--- config.mk ---
export PLATFORM = ihp-sg13g2
export DESIGN_NAME = pc_fetch_redirect
export DESIGN_NICKNAME = d
export VERILOG_FILES = /design/src/rtl/pc_fetch_redirect.sv
export SDC_FILE = /design/constraint.sdc
export NUM_CORES = 1
export LEC_CHECK = 0
export ABC_AREA = 1
export BUFFER_PORTS_ARGS = -buffer_cell sg13g2_buf_2
export CORE_UTILIZATION = 51
export DETAILED_ROUTE_END_ITERATION = 7
export GPL_ROUTABILITY_DRIVEN = 0
export PLACE_DENSITY = 0.77
export SLEW_MARGIN = 25
export SYNTH_ARGS = -nofsm -noshare
export SYNTH_HDL_FRONTEND = slang
export SYNTH_SLANG_ARGS = --single-unit
--- constraint.sdc ---
create_clock -name clk -period 3.1 [get_ports clk]
set_clock_uncertainty 0.15 [all_clocks]
set_input_delay 0.93 -clock clk [delete_from_list [all_inputs] [get_ports clk]]
set_output_delay 0.93 -clock clk [all_outputs]
set_load 0.03 [all_outputs]
--- src/rtl/pc_fetch_redirect.sv ---
// IF-stage PC owner: drives the imem request handshake, absorbs EXE redirects and
// flushes younger stages. Optional macro REDIRECT_ALIGN_CHECK_EN rejects misaligned targets.
module pc_fetch_redirect #(
  parameter int                    ADDR_WIDTH   = 32,
  parameter logic [ADDR_WIDTH-1:0] RESET_VECTOR = '0
) (
  input  logic                  clk,
  input  logic                  rst,
  input  logic                  pc_src_exe,
  input  logic [ADDR_WIDTH-1:0] pc_target_exe,
  input  logic                  stall_if,
  input  logic                  imem_ready,
  input  logic [31:0]           imem_rdata,
  output logic                  imem_req,
  output logic [ADDR_WIDTH-1:0] imem_addr,
  output logic [ADDR_WIDTH-1:0] pc_if,
  output logic [ADDR_WIDTH-1:0] pc_plus4_if,
  output logic [31:0]           instr_if,
  output logic                  instr_valid_if,
  output logic                  flush_id,
  output logic                  flush_exe
`ifdef REDIRECT_ALIGN_CHECK_EN
  ,
  output logic                  misalign_err,
  output logic [ADDR_WIDTH-1:0] misalign_addr
`endif
);

  typedef enum logic [1:0] {FETCH, DRAIN, HOLD} state_t;

  state_t                state_q, state_d;
  logic [ADDR_WIDTH-1:0] fetch_pc_q;
  logic [ADDR_WIDTH-1:0] pending_q;
  logic [ADDR_WIDTH-1:0] hold_pc_q;
  logic [31:0]           hold_instr_q;
  logic                  outstanding_q;
  logic                  redirect_req;
  logic                  redirect;
  logic                  accept;
  logic                  waiting;
  logic [ADDR_WIDTH-1:0] target;

  // X/Z on pc_src_exe must never be taken as a redirect, hence the case equality.
  assign redirect_req = rst && (pc_src_exe === 1'b1);

`ifdef REDIRECT_ALIGN_CHECK_EN
  logic misaligned;
  assign misaligned = (pc_target_exe[1:0] != 2'b00);
  assign redirect   = redirect_req && !misaligned;
  assign target     = pc_target_exe;
`else
  assign redirect   = redirect_req;
  assign target     = pc_target_exe & ~ADDR_WIDTH'(3);
`endif

  assign accept      = imem_req && imem_ready;
  assign waiting     = imem_req && !imem_ready;
  assign imem_addr   = fetch_pc_q;
  assign pc_plus4_if = pc_if + ADDR_WIDTH'(4);

  // NOTE: sequential state uses non-blocking assignments only, so every flop samples
  // pre-edge values regardless of process ordering.
  always_ff @(posedge clk) begin
    if (!rst) state_q <= FETCH;
    else      state_q <= state_d;
  end

  always_comb begin
    state_d = state_q;
    case (state_q)
      FETCH: begin
        if (redirect && waiting)               state_d = DRAIN;
        else if (!redirect && accept && stall_if) state_d = HOLD;
      end
      DRAIN:   if (accept) state_d = FETCH;
      HOLD:    if (redirect || !stall_if) state_d = FETCH;
      default: state_d = FETCH;
    endcase
  end

  // NOTE: every output of this block gets a default first, so no latch is inferred.
  always_comb begin
    imem_req  = 1'b0;
    flush_id  = redirect;
    flush_exe = redirect;
    if (rst) begin
      case (state_q)
        FETCH:   imem_req = !stall_if || outstanding_q;
        DRAIN:   imem_req = 1'b1;
        default: imem_req = 1'b0;
      endcase
    end
  end

  // NOTE: the hold buffer is not reset; it is always written before HOLD reads it.
  always_ff @(posedge clk) begin
    if (state_q == FETCH && accept && stall_if && !redirect) begin
      hold_instr_q <= imem_rdata;
      hold_pc_q    <= fetch_pc_q;
    end
  end

  always_ff @(posedge clk) begin
    if (!rst) begin
      fetch_pc_q     <= RESET_VECTOR;
      pending_q      <= RESET_VECTOR;
      outstanding_q  <= 1'b0;
      pc_if          <= RESET_VECTOR;
      instr_if       <= '0;
      instr_valid_if <= 1'b0;
    end else begin
      outstanding_q <= waiting;
      case (state_q)
        FETCH: begin
          if (redirect) begin
            instr_valid_if <= 1'b0;
            if (waiting) pending_q  <= target;
            else         fetch_pc_q <= target;
          end else if (accept) begin
            fetch_pc_q <= fetch_pc_q + ADDR_WIDTH'(4);
            if (!stall_if) begin
              instr_if       <= imem_rdata;
              pc_if          <= fetch_pc_q;
              instr_valid_if <= 1'b1;
            end
          end else if (!stall_if) begin
            instr_valid_if <= 1'b0;
          end
        end
        DRAIN: begin
          // Address stays put until the abandoned word is accepted and thrown away.
          instr_valid_if <= 1'b0;
          if (redirect) pending_q <= target;
          if (accept)   fetch_pc_q <= redirect ? target : pending_q;
        end
        HOLD: begin
          if (redirect) begin
            fetch_pc_q     <= target;
            instr_valid_if <= 1'b0;
          end else if (!stall_if) begin
            instr_if       <= hold_instr_q;
            pc_if          <= hold_pc_q;
            instr_valid_if <= 1'b1;
          end
        end
        default: ;
      endcase
    end
  end

`ifdef REDIRECT_ALIGN_CHECK_EN
  always_ff @(posedge clk) begin
    if (!rst) begin
      misalign_err  <= 1'b0;
      misalign_addr <= '0;
    end else begin
      misalign_err <= redirect_req && misaligned;
      if (redirect_req && misaligned) misalign_addr <= pc_target_exe;
    end
  end
`endif

endmodule
--- ihp-sg13g2_excerpts/config.mk ---
# Some lines of ihp-sg13g2/config.mk
# A value set with ?= is a default, which the design's own settings replace.
export DONT_USE_CELLS += \
sg13g2_lgcp_1 \
sg13g2_sighold \
sg13g2_slgcp_1 \
sg13g2_dfrbp_2
export MIN_ROUTING_LAYER    ?= Metal2
export MAX_ROUTING_LAYER    ?= Metal5
--- ihp-sg13g2_excerpts/tech.lef ---
# Some lines of ihp-sg13g2/lef/sg13g2_tech.lef
LAYER Metal1
  TYPE ROUTING ;
  DIRECTION HORIZONTAL ;
  PITCH 0.42 ;
  WIDTH 0.16 ;
END Metal1
LAYER Metal2
  TYPE ROUTING ;
  DIRECTION VERTICAL ;
  PITCH 0.48 ;
  WIDTH 0.20 ;
END Metal2
LAYER Metal3
  TYPE ROUTING ;
  DIRECTION HORIZONTAL ;
  PITCH 0.42 ;
  WIDTH 0.20 ;
END Metal3
LAYER Metal4
  TYPE ROUTING ;
  DIRECTION VERTICAL ;
  PITCH 0.48 ;
  WIDTH 0.20 ;
END Metal4
LAYER Metal5
  TYPE ROUTING ;
  DIRECTION HORIZONTAL ;
  PITCH 0.42 ;
  WIDTH 0.20 ;
END Metal5
# Some lines of ihp-sg13g2/lef/sg13g2_stdcell.lef
SITE CoreSite
  CLASS CORE ;
  SIZE 0.48 BY 3.78 ;
END CoreSite
--- ihp-sg13g2_excerpts/setRC.tcl ---
# Some lines of ihp-sg13g2/setRC.tcl
# kohm/um and pF/um, for estimates until the routed wires are extracted.
set_layer_rc -layer Metal2 -resistance 2.53519E-03 -capacitance 1.69121E-04
set_layer_rc -layer Metal3 -resistance 1.54329E-03 -capacitance 1.82832E-04
set_layer_rc -layer Metal4 -resistance 6.31424E-04 -capacitance 1.66454E-04
set_layer_rc -layer Metal5 -resistance 6.84051E-04 -capacitance 8.57431E-05
set_wire_rc -signal -resistance 2.07259E-03 -capacitance 1.73072E-04
set_wire_rc -clock -resistance 2.48603E-03 -capacitance 1.44812E-04
--- ihp-sg13g2_excerpts/cells.lib ---
/* Excerpt of the cell library that the flow read, with its values unchanged. It holds, for a
   selection of cell families, the type with the most total area after synthesis of run 1. Some
   cells of the worst setup path after synthesis of run 1 are included. Some of that path's arcs
   have their delay table, with only the index points near the path's slews and loads. The other
   tables are samples, cut to their first index points. Everything else is left out. */
/* ihp-sg13g2/lib/sg13g2_stdcell_typ_1p20V_25C.lib */
library (sg13g2_stdcell_typ_1p20V_25C) {
  delay_model : table_lookup;
  capacitive_load_unit (1,pf);
  leakage_power_unit : "1pW";
  time_unit : "1ns";
  voltage_unit : "1V";
  nom_temperature : 25;
  nom_voltage : 1.2;
  operating_conditions (sg13g2_stdcell_typ_1p20V_25C) {
    process : 1;
    temperature : 25;
    voltage : 1.2;
  }
  lu_table_template (TIMING_DELAY_7x7ds1) {
    variable_1 : input_net_transition;
    variable_2 : total_output_net_capacitance;
  }
  power_lut_template (passive_POWER_7x1ds1) {
    variable_1 : input_transition_time;
  }
  cell (sg13g2_a21oi_1) {
    area : 9.072;
    cell_leakage_power : 114.477;
    pin (Y) {
      direction : "output";
      function : "!((A1*A2)+B1)";
    }
    pin (A1) {
      direction : "input";
      capacitance : 0.00301392;
    }
    pin (A2) {
      direction : "input";
      capacitance : 0.00304949;
    }
    pin (B1) {
      direction : "input";
      capacitance : 0.00287829;
    }
  }
  cell (sg13g2_and3_1) {
    area : 12.7008;
    pin (X) {
      direction : "output";
      function : "(A*B*C)";
      timing () {
        related_pin : "A";
        timing_sense : positive_unate;
        timing_type : combinational;
        cell_rise (TIMING_DELAY_7x7ds1) {
          index_1 ("0.0966, 0.174");
          index_2 ("0.001, 0.0234");
          values ( \
            "0.1217, 0.197818", \
            "0.144849, 0.222502" \
          );
        }
      }
    }
    pin (A) {
      direction : "input";
      capacitance : 0.00253572;
    }
    pin (B) {
      direction : "input";
      capacitance : 0.00251441;
    }
    pin (C) {
      direction : "input";
      capacitance : 0.00252248;
    }
  }
  cell (sg13g2_dfrbpq_1) {
    area : 48.9888;
    cell_leakage_power : 510.516;
    pin (Q) {
      direction : "output";
      function : "IQ";
      timing () {
        related_pin : "CLK";
        timing_sense : non_unate;
        timing_type : rising_edge;
        cell_rise (TIMING_DELAY_7x7ds1) {
          index_1 ("0.0186, 0.0966");
          index_2 ("0.039, 0.0648");
          values ( \
            "0.264872, 0.336742", \
            "0.303134, 0.374646" \
          );
        }
      }
    }
    pin (CLK) {
      direction : "input";
      capacitance : 0.00276968;
      internal_power () {
        rise_power (passive_POWER_7x1ds1) {
          index_1 ("0.0186, 0.0966, 0.174");
          values ( \
            "0.0110468, 0.0106605, 0.0106869" \
          );
        }
      }
    }
    pin (D) {
      direction : "input";
      capacitance : 0.00141962;
    }
    pin (RESET_B) {
      direction : "input";
      capacitance : 0.00508666;
    }
    ff (IQ,IQN) {
      clear : "RESET_B'";
      clocked_on : "CLK";
      next_state : "D";
    }
  }
  cell (sg13g2_nand2_1) {
    area : 7.2576;
    cell_leakage_power : 81.2456;
    pin (Y) {
      direction : "output";
      function : "!(A*B)";
    }
    pin (A) {
      direction : "input";
      capacitance : 0.00288593;
    }
    pin (B) {
      direction : "input";
      capacitance : 0.00297812;
    }
  }
  cell (sg13g2_nand2_2) {
    area : 10.8864;
    pin (Y) {
      direction : "output";
      function : "!(A*B)";
      timing () {
        related_pin : "A";
        timing_sense : negative_unate;
        timing_type : combinational;
        cell_fall (TIMING_DELAY_7x7ds1) {
          index_1 ("0.174, 0.3294");
          index_2 ("0.001, 0.0468");
          values ( \
            "0.0604594, 0.205843", \
            "0.0763355, 0.262417" \
          );
        }
      }
    }
    pin (A) {
      direction : "input";
      capacitance : 0.00559162;
    }
    pin (B) {
      direction : "input";
      capacitance : 0.00571313;
    }
  }
  cell (sg13g2_nand4_1) {
    area : 10.8864;
    pin (Y) {
      direction : "output";
      function : "!(A*B*C*D)";
      timing () {
        related_pin : "A";
        timing_sense : negative_unate;
        timing_type : combinational;
        cell_fall (TIMING_DELAY_7x7ds1) {
          index_1 ("0.0186, 0.0966, 0.174, 0.3294");
          index_2 ("0.001, 0.0234");
          values ( \
            "0.0571422, 0.23621", \
            "0.0832838, 0.269501", \
            "0.101703, 0.302745", \
            "0.128065, 0.362824" \
          );
        }
      }
    }
    pin (A) {
      direction : "input";
      capacitance : 0.00287103;
    }
    pin (B) {
      direction : "input";
      capacitance : 0.00301034;
    }
    pin (C) {
      direction : "input";
      capacitance : 0.00302907;
    }
    pin (D) {
      direction : "input";
      capacitance : 0.00299934;
    }
  }
  cell (sg13g2_nor2b_1) {
    area : 9.072;
    pin (Y) {
      direction : "output";
      function : "!(A+!B_N)";
      timing () {
        related_pin : "A";
        timing_sense : negative_unate;
        timing_type : combinational;
        cell_rise (TIMING_DELAY_7x7ds1) {
          index_1 ("0.0186, 0.0966");
          index_2 ("0.001, 0.0234, 0.039");
          values ( \
            "0.035322, 0.168088, 0.258256", \
            "0.0582541, 0.20336, 0.293643" \
          );
        }
      }
    }
    pin (A) {
      direction : "input";
      capacitance : 0.00292348;
    }
    pin (B_N) {
      direction : "input";
      capacitance : 0.00226593;
    }
  }
  cell (sg13g2_nor3_2) {
    area : 16.3296;
    pin (Y) {
      direction : "output";
      function : "!(A+B+C)";
      timing () {
        related_pin : "C";
        timing_sense : negative_unate;
        timing_type : combinational;
        cell_rise (TIMING_DELAY_7x7ds1) {
          index_1 ("0.0186, 0.0966");
          index_2 ("0.001, 0.0468");
          values ( \
            "0.0462979, 0.253526", \
            "0.0695274, 0.282839" \
          );
        }
      }
    }
    pin (A) {
      direction : "input";
      capacitance : 0.00575969;
    }
    pin (B) {
      direction : "input";
      capacitance : 0.0057518;
    }
    pin (C) {
      direction : "input";
      capacitance : 0.00557185;
    }
  }
  cell (sg13g2_o21ai_1) {
    area : 9.072;
    cell_leakage_power : 126.64;
    pin (Y) {
      direction : "output";
      function : "!((A1+A2)*B1)";
    }
    pin (A1) {
      direction : "input";
      capacitance : 0.00337155;
    }
    pin (A2) {
      direction : "input";
      capacitance : 0.0033406;
    }
    pin (B1) {
      direction : "input";
      capacitance : 0.00320963;
    }
  }
}
* The excerpt's cells in the synthesized netlist of run 1
** Instances and area
- dfrbpq_1 :: number 196, area of all instances 9601.8 sq um
- o21ai_1 :: number 232, area of all instances 2104.7 sq um
- a21oi_1 :: number 202, area of all instances 1832.5 sq um
- nand2_1 :: number 173, area of all instances 1255.6 sq um
- nor3_2 :: number 7, area of all instances 114.3 sq um
- nand4_1 :: number 9, area of all instances 98.0 sq um
- nor2b_1 :: number 8, area of all instances 72.6 sq um
- nand2_2 :: number 4, area of all instances 43.5 sq um
- and3_1 :: number 1, area of all instances 12.7 sq um
- other types (20) :: number 506, area of all instances 4209.4 sq um
- total :: number 1338, area of all instances 19345.1 sq um

* Slew, load and delay along the worst setup path after synthesis of run 1
No wires, ideal clock.
** Launch
- Path type :: reg2out
- Launch clock arrival :: 0.0000 ns
** Arcs
- dfrbpq_1 :: timing arc CLK to Q, edge in and out rise to rise, input transition 0.0000 ns, fanout 5, load 0.0479 pF, cell delay 0.2805 ns, arrival at the output 0.2805 ns
- nand2_2 :: timing arc A to Y, edge in and out rise to fall, input transition 0.2012 ns, fanout 2, load 0.0079 pF, cell delay 0.0863 ns, arrival at the output 0.3668 ns
- nor2b_1 :: timing arc A to Y, edge in and out fall to rise, input transition 0.0650 ns, fanout 2, load 0.0081 pF, cell delay 0.0937 ns, arrival at the output 0.4604 ns
- nand2_1 :: timing arc A to Y, edge in and out rise to fall, input transition 0.0922 ns, fanout 2, load 0.0079 pF, cell delay 0.0861 ns, arrival at the output 0.5466 ns
- nor2b_1 :: timing arc A to Y, edge in and out fall to rise, input transition 0.0748 ns, fanout 2, load 0.0081 pF, cell delay 0.0970 ns, arrival at the output 0.6436 ns
- nand2_1 :: timing arc A to Y, edge in and out rise to fall, input transition 0.0937 ns, fanout 3, load 0.0108 pF, cell delay 0.1009 ns, arrival at the output 0.7444 ns
- nor2_1 :: timing arc B to Y, edge in and out fall to rise, input transition 0.0896 ns, fanout 3, load 0.0111 pF, cell delay 0.1211 ns, arrival at the output 0.8655 ns
- nand4_1 :: timing arc A to Y, edge in and out rise to fall, input transition 0.1178 ns, fanout 2, load 0.0078 pF, cell delay 0.1462 ns, arrival at the output 1.0117 ns
- nor4_1 :: timing arc D to Y, edge in and out fall to rise, input transition 0.1411 ns, fanout 1, load 0.0025 pF, cell delay 0.1254 ns, arrival at the output 1.1371 ns
- and3_1 :: timing arc A to X, edge in and out rise to rise, input transition 0.1206 ns, fanout 3, load 0.0111 pF, cell delay 0.1635 ns, arrival at the output 1.3007 ns
- nand2_1 :: timing arc A to Y, edge in and out rise to fall, input transition 0.0660 ns, fanout 2, load 0.0060 pF, cell delay 0.0674 ns, arrival at the output 1.3680 ns
- nor3_1 :: timing arc C to Y, edge in and out fall to rise, input transition 0.0662 ns, fanout 3, load 0.0111 pF, cell delay 0.1624 ns, arrival at the output 1.5305 ns
- nand2_1 :: timing arc A to Y, edge in and out rise to fall, input transition 0.1799 ns, fanout 1, load 0.0054 pF, cell delay 0.0933 ns, arrival at the output 1.6238 ns
- nor3_2 :: timing arc C to Y, edge in and out fall to rise, input transition 0.0704 ns, fanout 3, load 0.0089 pF, cell delay 0.0982 ns, arrival at the output 1.7220 ns
- nand3_1 :: timing arc A to Y, edge in and out rise to fall, input transition 0.0987 ns, fanout 3, load 0.0106 pF, cell delay 0.1337 ns, arrival at the output 1.8557 ns
- nor4_1 :: timing arc D to Y, edge in and out fall to rise, input transition 0.1267 ns, fanout 1, load 0.0030 pF, cell delay 0.1275 ns, arrival at the output 1.9832 ns
- nor2_1 :: timing arc B to Y, edge in and out rise to fall, input transition 0.1254 ns, fanout 1, load 0.0028 pF, cell delay 0.0544 ns, arrival at the output 2.0376 ns
- nor2_1 :: timing arc B to Y, edge in and out fall to rise, input transition 0.0470 ns, fanout 1, load 0.0300 pF, cell delay 0.2189 ns, arrival at the output 2.2565 ns
** At the end point
- Arrival time :: 2.2565 ns
- Required time :: 2.0200 ns
- Path slack :: -0.2365 ns

==> results of run 1 <==
==> timing repair <==
item,4_1_cts,5_1_grt
setup buffers,16,8
pin swaps,9,8
resized for setup,8,12
endpoints found under the hold margin,0,0
endpoints found under the setup margin,10,16
==> kinds of logic after synthesis <==
logic type / count (synthesis)
compound gates: 484
simple gates: 370
buf+inv: 258
flops: 196
xor+xnor: 22
mux: 7
other cells: 1
==> per-stage QoR <==
stage / utilization / setup slack, ns / cell area [sq um] / TNS [ns]
5_1_grt: 0.664 / -0.598 / 24900 / -4.68
3_5_place_dp: 0.617 / -0.145 / 23100 / -0.355
6_report: 0.664 / -0.418 / 24900 / -2.57
3_3_place_gp: 0.617 / -0.0717 / 23100 / -0.130
2_1_floorplan: - / -0.122 / 20800 / -0.242
4_1_cts: 0.662 / -0.430 / 24800 / -3.76
==> power by group through the flow <==
stage          sequential, mW  clock (mW)  combinational [mW]
2_1_floorplan            3.96           0               0.416
3_3_place_gp             3.90           0               0.713
3_5_place_dp             3.91           0               0.735
4_1_cts                  3.88        2.35               0.741
5_1_grt                  3.90        2.45               0.838
6_report                 3.88        2.32               0.749
==> area by class of cell <==
cell class / count / share of cell area
clock buffer: 50 / 0.0607
clock inverter: 4 / 0.000875
inverter: 156 / 0.0343
multi-input combinational: 883 / 0.326
sequential: 196 / 0.386
tie: 196 / 0.0572
timing repair buffer: 394 / 0.134
==> worst min path at each step <==
stage / to
6_report: pending_q[17]$_SDFFE_PN0P_
2_1_floorplan: pending_q[10]$_SDFFE_PN0P_
4_1_cts: pending_q[10]$_SDFFE_PN0P_
3_5_place_dp: hold_pc_q[24]$_DFFE_PP_
5_1_grt: hold_pc_q[21]$_DFFE_PP_
3_3_place_gp: pending_q[10]$_SDFFE_PN0P_
==> worst max-delay path: stages (launching register included) <==
cell and delay, ns:
dfrbpq_2 0.19, nand2_2 0.06, nor2b_2 0.06, nand2_2 0.06, nor2b_2 0.07, nand2_2 0.07, buf_2 0.09, nor2_2 0.05
nand4_1 0.13, nor4_1 0.14, and3_1 0.16, nand2_2 0.06, nor3_2 0.13, nand2_2 0.09, nor3_2 0.09, nand3_1 0.09
buf_4 0.11, nor4_2 0.17, nor2_2 0.09, nor2_2 0.07, buf_8 0.09
==> metal layers <==
metal   GRT usage  up-vias  routed length (microns)
Metal1          -     5546                        -
Metal2      0.257     4728                    21800
Metal3      0.174      240                    19300
Metal4    0.00422        0                     1660
Metal5          0        -                        0
==> synth_stat cells, drive strengths merged <==
cell	instances
tiehi	1
a21oi	205
dfrbpq	196
xor2	10
xnor2	12
nand2b	2
inv	156
nand2	177
buf	102
nor4	4
a21o	1
nand3	39
nand4	9
a221oi	46
o21ai	232
and3	1
nor3	17
nor2	112
mux2	7
nor2b	9
==> registers in the layout, summed over array words and instances (netlist names) <==
name            count
hold_instr_q       32
hold_pc_q          32
imem_addr          32
instr_if           32
pc_if              32
pending_q          32
state_q             2
instr_valid_if      1
outstanding_q       1
==> flow_summary.ini, run 1 <==
[outcome]
status = finished, violations left
violations = max-fanout violations, negative setup slack

[cts]
clkLatencyLatePin_ns = 0.37
cts_buffers = 49
cts_root_buffer = buf_8
holdBufCountCts = 0
cts.sinks = 196
clock_path_buffers = 3
tritoncts = built
clkTransAtPathRegs_ns = 0.03
h-tree-depth = 5

[synthesis]
yosys_warnings = 1
synth_comb_area_leader = compound AO/OA/AOI/OAI gates
yosysTopAreaCell = dfrbpq_1
avgSynthCellArea_sq_um = 14.5
muxShareOfSynthArea = 0.00657
synth_top_area_frac = 0.496
synth_cells = 1338
synth_cell_types = 29
ys_seq_area_frac = 0.496
synth-seq-cells = 196
ys_top_cells_by_area = dfrbpq_1, o21ai_1, a21oi_1
synth_compound_gate_area_share = 0.241
yosys.area_share.simple = 0.153
synthXorXnorAreaFrac = 0.0165
netlist_area_sq_um = 19300

[power_and_ir_drop]
clock_power_share = 0.334
switching_share = 0.198
p_total_mw = 6.95
power_frac_comb = 0.108
power.internal_mw = 5.57
peakVddDrop_v = 0.00543
p_sw_mw = 1.37
power.density_nw_per_um2 = 279
p_leak_nw = 921
seq_power_share = 0.558

[finish]
drive_gt1_frac = 0.161
final_common_cell = o21ai_1
num-nets-final = 1945
multi_input_area_sq_um = 8120
num-fill-cells = 1937
seqCellArea_sq_um = 9610
fin_cells = 1879
layout_common_cells = o21ai_1, buf_2, a21oi_1
antenna_cells = 0
syn_to_final_growth_pct = 28.6

[route]
dr_total_vias = 10500
first_pass_iters = 4
wl_per_cell_microns = 22.8
ant_nets = 0
wl_microns = 42800
vias_per_cell = 5.60
drcViolationCount = 0
first_iter_violations = 641

[floorplanning]
io_pins = 201
start_util = 0.516
die_h_microns = 230
fp.dieW_microns = 230
tapCellCount = 0
die_area_sq_um = 52800
design.core.area_sq_um = 37500
fp-row-count = 51

[job]
cap_violations = 0

[timing]
setup_ws_ns = -0.418
slew_headroom = 0.854
period_share = 1.13
finalHoldViolCount = 0
period_needed_ns = 3.52
worst_slew_pin_slew_ns = 0.366
hold_slack_ns = 0.137
max_freq_mhz = 284
rsz0062_at_grt = true
report.final.slew_viol_count = 0
setup_viol = 10
drv_fanout = 1

[worst_setup_path]
r2r_end = imem_addr[31]$_SDFFE_PN0P_
rr_worst_depth = 17
crit_end = pc_plus4_if[28]
regToRegStartpoint = imem_addr[2]$_SDFFE_PN0P_
cp_max_fo = 2
ff2ff_setup_slack_ns = 0.42
cp.required_ns = 2.02
worstSetupEndpointType = output pin
cp.arrival_ns = 2.44
criticalPathCategory = reg -> out
worstSetupStartpointType = flop
critPathLaunch = pc_if[3]$_SDFFE_PN0P_

[placement]
dp_hpwl_microns = 33800
port_buffers = 198
place_inst = 1812

[worst_hold_path]
holdPathStages = 2
hp-start = pending_q[17]$_SDFFE_PN0P_
hp-class = reg -> reg

[global_routing]
overflow = 0
grt_pass1_wl_microns = 66900
grt_pass1_vias = 10500
antenna_found_initial = 0
gr-usage-all-layers = 0.107
grt_max_degree = 17
Note: power is estimated with default switching activity, not from simulation.
==> run 2: changes to the inputs <==
- clock period: 3.1 -> 2.97 ns (I/O delays scaled with it)
==> run 2 against run 1 <==
  * The flow still finishes with violations (max-fanout violations, negative setup slack)
  * Die area unchanged
  * Wire length down 1.4%
  * Final area up 0.25%
==> flow_summary.ini, run 2 (synthesized netlist as in run 1, its figures left out) <==
[route]
metal3WireLength_microns = 18700
ant_nets = 0
wl_metal4_microns = 1280
drcViolationCount = 0
first_iter_violations = 650
wl_microns = 42200
metal2_length_microns = 22200
first_pass_iters = 7
wl_per_cell_microns = 22.4
vias_per_cell = 5.56
dr_total_vias = 10500

[global_routing]
grt_max_degree = 17
gr-usage-all-layers = 0.104
overflow = 0
antenna_found_initial = 0
grt_pass1_vias = 10300
grt_pass1_wl_microns = 65400

[floorplanning]
fp-row-count = 51
fp.dieW_microns = 230
io_pins = 201
start_util = 0.516
tapCellCount = 0
die_h_microns = 230
design.core.area_sq_um = 37500
die_area_sq_um = 52800

[power_and_ir_drop]
power.density_nw_per_um2 = 291
p_leak_nw = 919
peakVddDrop_v = 0.00496

[finish]
syn_to_final_growth_pct = 28.9
final_util = 0.666
layout_common_cells = o21ai_1, buf_2, a21oi_1
finalInstanceArea_sq_um = 24900
num-nets-final = 1950
drive_gt1_frac = 0.166
final_common_cell = o21ai_1
antenna_cells = 0

[timing]
hold_slack_ns = 0.138
period_needed_ns = 3.44
period_share = 1.16
setup_ws_ns = -0.471
setup_viol = 12
worst_slew_pin_slew_ns = 0.364
report.final.slew_viol_count = 0
finalHoldViolCount = 0
drv_fanout = 1
slew_headroom = 0.855
max_freq_mhz = 291
rsz0062_at_grt = true

[cts]
clkLatencyLatePin_ns = 0.38
holdBufCountCts = 0
cts_root_buffer = buf_8
h-tree-depth = 5
tritoncts = built
cts.sinks = 196
cts_buffers = 49
clkTransAtPathRegs_ns = 0.03
clock_path_buffers = 3

[worst_setup_path]
criticalPathCategory = reg -> out
cp_slowest_cell = dfrbpq_2
cp_common_cell = nand2_2
crit_chain = nand2_2, nor2b_2, nand2_2, nor2b_2, nand2_2, buf_2, nor2_2, nand4_1, nor4_2, and3_1, nand2_2, nor3_2, nand2_2, nor3_2, nand3_1, buf_4, nor4_2, nor2_2, nor2_2, buf_8
worstSetupEndpointType = output pin
worstSetupStartpointType = flop
cp_max_fo = 3
max_stage_delay_ns = 0.19
cp.required_ns = 1.93
cp.arrival_ns = 2.40

[outcome]
violations = max-fanout violations, negative setup slack
status = finished, violations left

[placement]
dpl_worst_slack_ns = -0.219
placed_area_sq_um = 23200
dp_hpwl_microns = 33600
port_buffers = 198

[worst_hold_path]
hp-class = reg -> reg

[job]
cap_violations = 0
[run 2: changes by cell type in the layout (fill, tap and decap cells not counted), sizes merged]
cell  change
buf       +5
[run 2: layer usage]
metal | GRT usage | up-vias | part of all wire
Metal1 | - | 5558 | -
Metal2 | 0.256 | 4680 | 0.53
Metal4 | 0.00232 | 2 | 0.030
Metal3 | 0.166 | 229 | 0.44
Metal5 | 0 | - | 0.00019
[run 2: worst paths after layout]
path	end	slack (ns)	start	cells past startpoint
worst min-delay path	pending_q[20]$_SDFFE_PN0P_	0.14	pending_q[20]$_SDFFE_PN0P_	2
worst max register to register	imem_addr[30]$_SDFFE_PN0P_	0.35	imem_addr[3]$_SDFFE_PN0P_	18
worst min register to register	pending_q[20]$_SDFFE_PN0P_	0.14	pending_q[20]$_SDFFE_PN0P_	2
worst max-delay path	pc_plus4_if[28]	-0.47	pc_if[3]$_SDFFE_PN0P_	20
[run 2: report_power, final]
group	switching, mW	internal, mW
Sequential	0.100	3.95
Combinational	0.516	0.267
Clock	0.819	1.61
[run 2: per-stage QoR]
stage / TNS, ns / cells / power, mW
after global placement: -0.268 / 1814 / 4.82
after CTS: -3.19 / 1880 / 7.28
after global routing: -6.82 / 1884 / 7.51
after floorplan: -0.608 / 1533 / 4.56
final: -3.92 / 1884 / 7.26
after detailed placement: -0.652 / 1815 / 4.85
[run 2: cell type report]
class | count | area (sq um)
fill | 1952 | 12500
sequential | 196 | 9610
multi-input combinational | 883 | 8130
timing repair buffer | 399 | 3390
clock buffer | 50 | 1510
tie | 196 | 1420
inverter | 156 | 853
clock inverter | 4 | 21.8
[run 2: repair_timing]
action	4_1_cts	5_1_grt
setup endpoints to repair	12	15
setup buffers	12	7
resized for setup	6	14
cloned	0	0
pin swaps	5	4
[run 2: worst max-delay path: cells and delay by family (launching register included)]
family / cells / cell delay [ns]
buffers and inverters: 3 / 0.29
flip-flops: 1 / 0.19
AND/OR/NAND/NOR: 17 / 1.54
==> run 3: changes to the inputs <==
- CELL_PAD_IN_SITES_DETAIL_PLACEMENT: unset -> 1
- CELL_PAD_IN_SITES_GLOBAL_PLACEMENT: unset -> 1
- CORE_UTILIZATION: 51 -> 40
==> run 3 against run 2 <==
  * The run still ends with max-fanout violations, negative setup slack unresolved
  * Largest power group unchanged
  * Register-to-register slack better by 0.09 ns
  * Total power up 0.61%
  * Global-route usage decreased by 0.62 points
  * Worst setup slack got worse by 0.27 ns
  * Sequential cell count is the same
  * First-iteration DRC count shrank 17%
  * Critical endpoint unchanged
  * Sequential share of layout area fell by 0.46 points
  * Final area is 1.2% higher
  * Non-clock buffer count is 40 higher
  * Cell count up 2.1%
  * Utilization is 13 points lower
  * Combinational power rose by 2.9%
==> flow_summary.ini, run 3 (synthesized netlist as in run 1, its figures left out) <==
[outcome]
status = finished, violations left
violations = max-fanout violations, negative setup slack

[placement]
dpl_worst_slack_ns = -0.217
port_buffers = 198
place_inst = 1818
dp_hpwl_microns = 38500

[worst_hold_path]
holdPathStages = 2
hp-class = reg -> reg

[route]
metal2_length_microns = 26500
first_iter_violations = 538
drcViolationCount = 0
first_pass_iters = 5
metal3WireLength_microns = 21900
wl_metal4_microns = 1160
ant_nets = 0
vias_per_cell = 5.57
top_layer = Metal5
wl_per_cell_microns = 25.8
dr_total_vias = 10700
wl_microns = 49600

[finish]
drive_gt1_frac = 0.165
syn_to_final_growth_pct = 30.5
num-nets-final = 1990
final_common_cell = o21ai_1
layout_common_cells = o21ai_1, buf_2, buf_1
antenna_cells = 0
fin_cells = 1924

[power_and_ir_drop]
clock_power_share = 0.334
p_leak_nw = 1300
power_frac_comb = 0.110
power.internal_mw = 5.82
peakVddDrop_v = 0.00900
seq_power_share = 0.555
power.density_nw_per_um2 = 289
switching_share = 0.202
p_sw_mw = 1.48

[worst_setup_path]
worstSetupStartpointType = flop
cp_max_fo = 2
worstSetupEndpointType = output pin
rr_worst_depth = 17
cp.arrival_ns = 2.67
cp.required_ns = 1.93
criticalPathCategory = reg -> out

[floorplanning]
die_h_microns = 255
tapCellCount = 0
io_pins = 201
fp-row-count = 57
design.core.area_sq_um = 47300
fp.dieW_microns = 255
die_area_sq_um = 65000
start_util = 0.409

[cts]
cts_root_buffer = buf_8
cts.sinks = 196
cts_buffers = 49
h-tree-depth = 5
clock_path_buffers = 3
clkTransAtPathRegs_ns = 0.03
clkLatencyLatePin_ns = 0.37
holdBufCountCts = 0
tritoncts = built

[timing]
rsz0062_at_grt = true
finalHoldViolCount = 0
hold_slack_ns = 0.138
setup_ws_ns = -0.738
period_needed_ns = 3.71
setup_viol = 15
slew_headroom = 0.855
drv_fanout = 1
max_freq_mhz = 270
period_share = 1.25
report.final.slew_viol_count = 0
worst_slew_pin_slew_ns = 0.363

[global_routing]
gr-usage-all-layers = 0.0977
grt_pass1_wl_microns = 75700
grt_max_degree = 17
antenna_found_initial = 0
overflow = 0
grt_pass1_vias = 11400

[job]
cap_violations = 0
run 3: worst paths after layout:
path	startpoint	to	slack, ns
hold reg to reg	pending_q[23]$_SDFFE_PN0P_	pending_q[23]$_SDFFE_PN0P_	0.14
hold / removal	pending_q[23]$_SDFFE_PN0P_	pending_q[23]$_SDFFE_PN0P_	0.14
setup / recovery	pc_if[2]$_SDFFE_PN0P_	pc_plus4_if[28]	-0.74
setup reg to reg	imem_addr[3]$_SDFFE_PN0P_	imem_addr[27]$_SDFFE_PN0P_	0.44
run 3: layout make-up:
| class | count | area, sq um |
|---|---|---|
| clock buffer | 50 | 1510 |
| clock inverter | 4 | 21.8 |
| fill | 3441 | 22000 |
| inverter | 156 | 853 |
| multi-input combinational | 883 | 8140 |
| sequential | 196 | 9610 |
| tie | 196 | 1420 |
| timing repair buffer | 439 | 3690 |
run 3: per-layer routing:
metal	GRT usage	up-vias
Metal5	0	-
Metal4	0.00280	2
Metal3	0.158	144
Metal2	0.238	4937
Metal1	-	5638
run 3: power groups by stage:
stage	Sequential, mW	Combinational (mW)	Clock (mW)
floorplan	4.13	0.434	0
global placement	4.07	0.764	0
detailed placement	4.09	0.794	0
CTS	4.06	0.803	2.47
global route	4.08	0.903	2.59
finish	4.06	0.805	2.44
run 3: timing repair:
item | 4_1_cts | 5_1_grt
endpoints found under the setup margin | 12 | 16
setup buffers | 26 | 31
gates resized for setup | 12 | 18
pin swaps | 5 | 7
run 3: metrics by stage:
stage,setup TNS [ns],power (mW),util,instance area [sq um]
2_1_floorplan,-0.608,4.56,-,20800
3_3_place_gp,-0.348,4.84,0.491,23200
3_5_place_dp,-0.696,4.88,0.491,23200
4_1_cts,-3.79,7.33,0.528,25000
5_1_grt,-10.09,7.57,0.534,25200
6_report,-6.84,7.30,0.534,25200
run 3: critical path, stage by stage, from the launching register on:
cell and delay [ns]:
dfrbpq_2 0.19, nand2_2 0.08, nor2b_2 0.08, nand2_2 0.07, nor2b_2 0.08, nand2_2 0.07, buf_1 0.09, nor2_2 0.06
nand4_1 0.15, nor4_2 0.14, and3_1 0.18, nand2_2 0.07, nor3_2 0.11, nand2_2 0.09, nor3_2 0.09, nand3_1 0.22
nor4_2 0.19, buf_2 0.14, nor2_1 0.05, nor2_2 0.07, buf_8 0.09
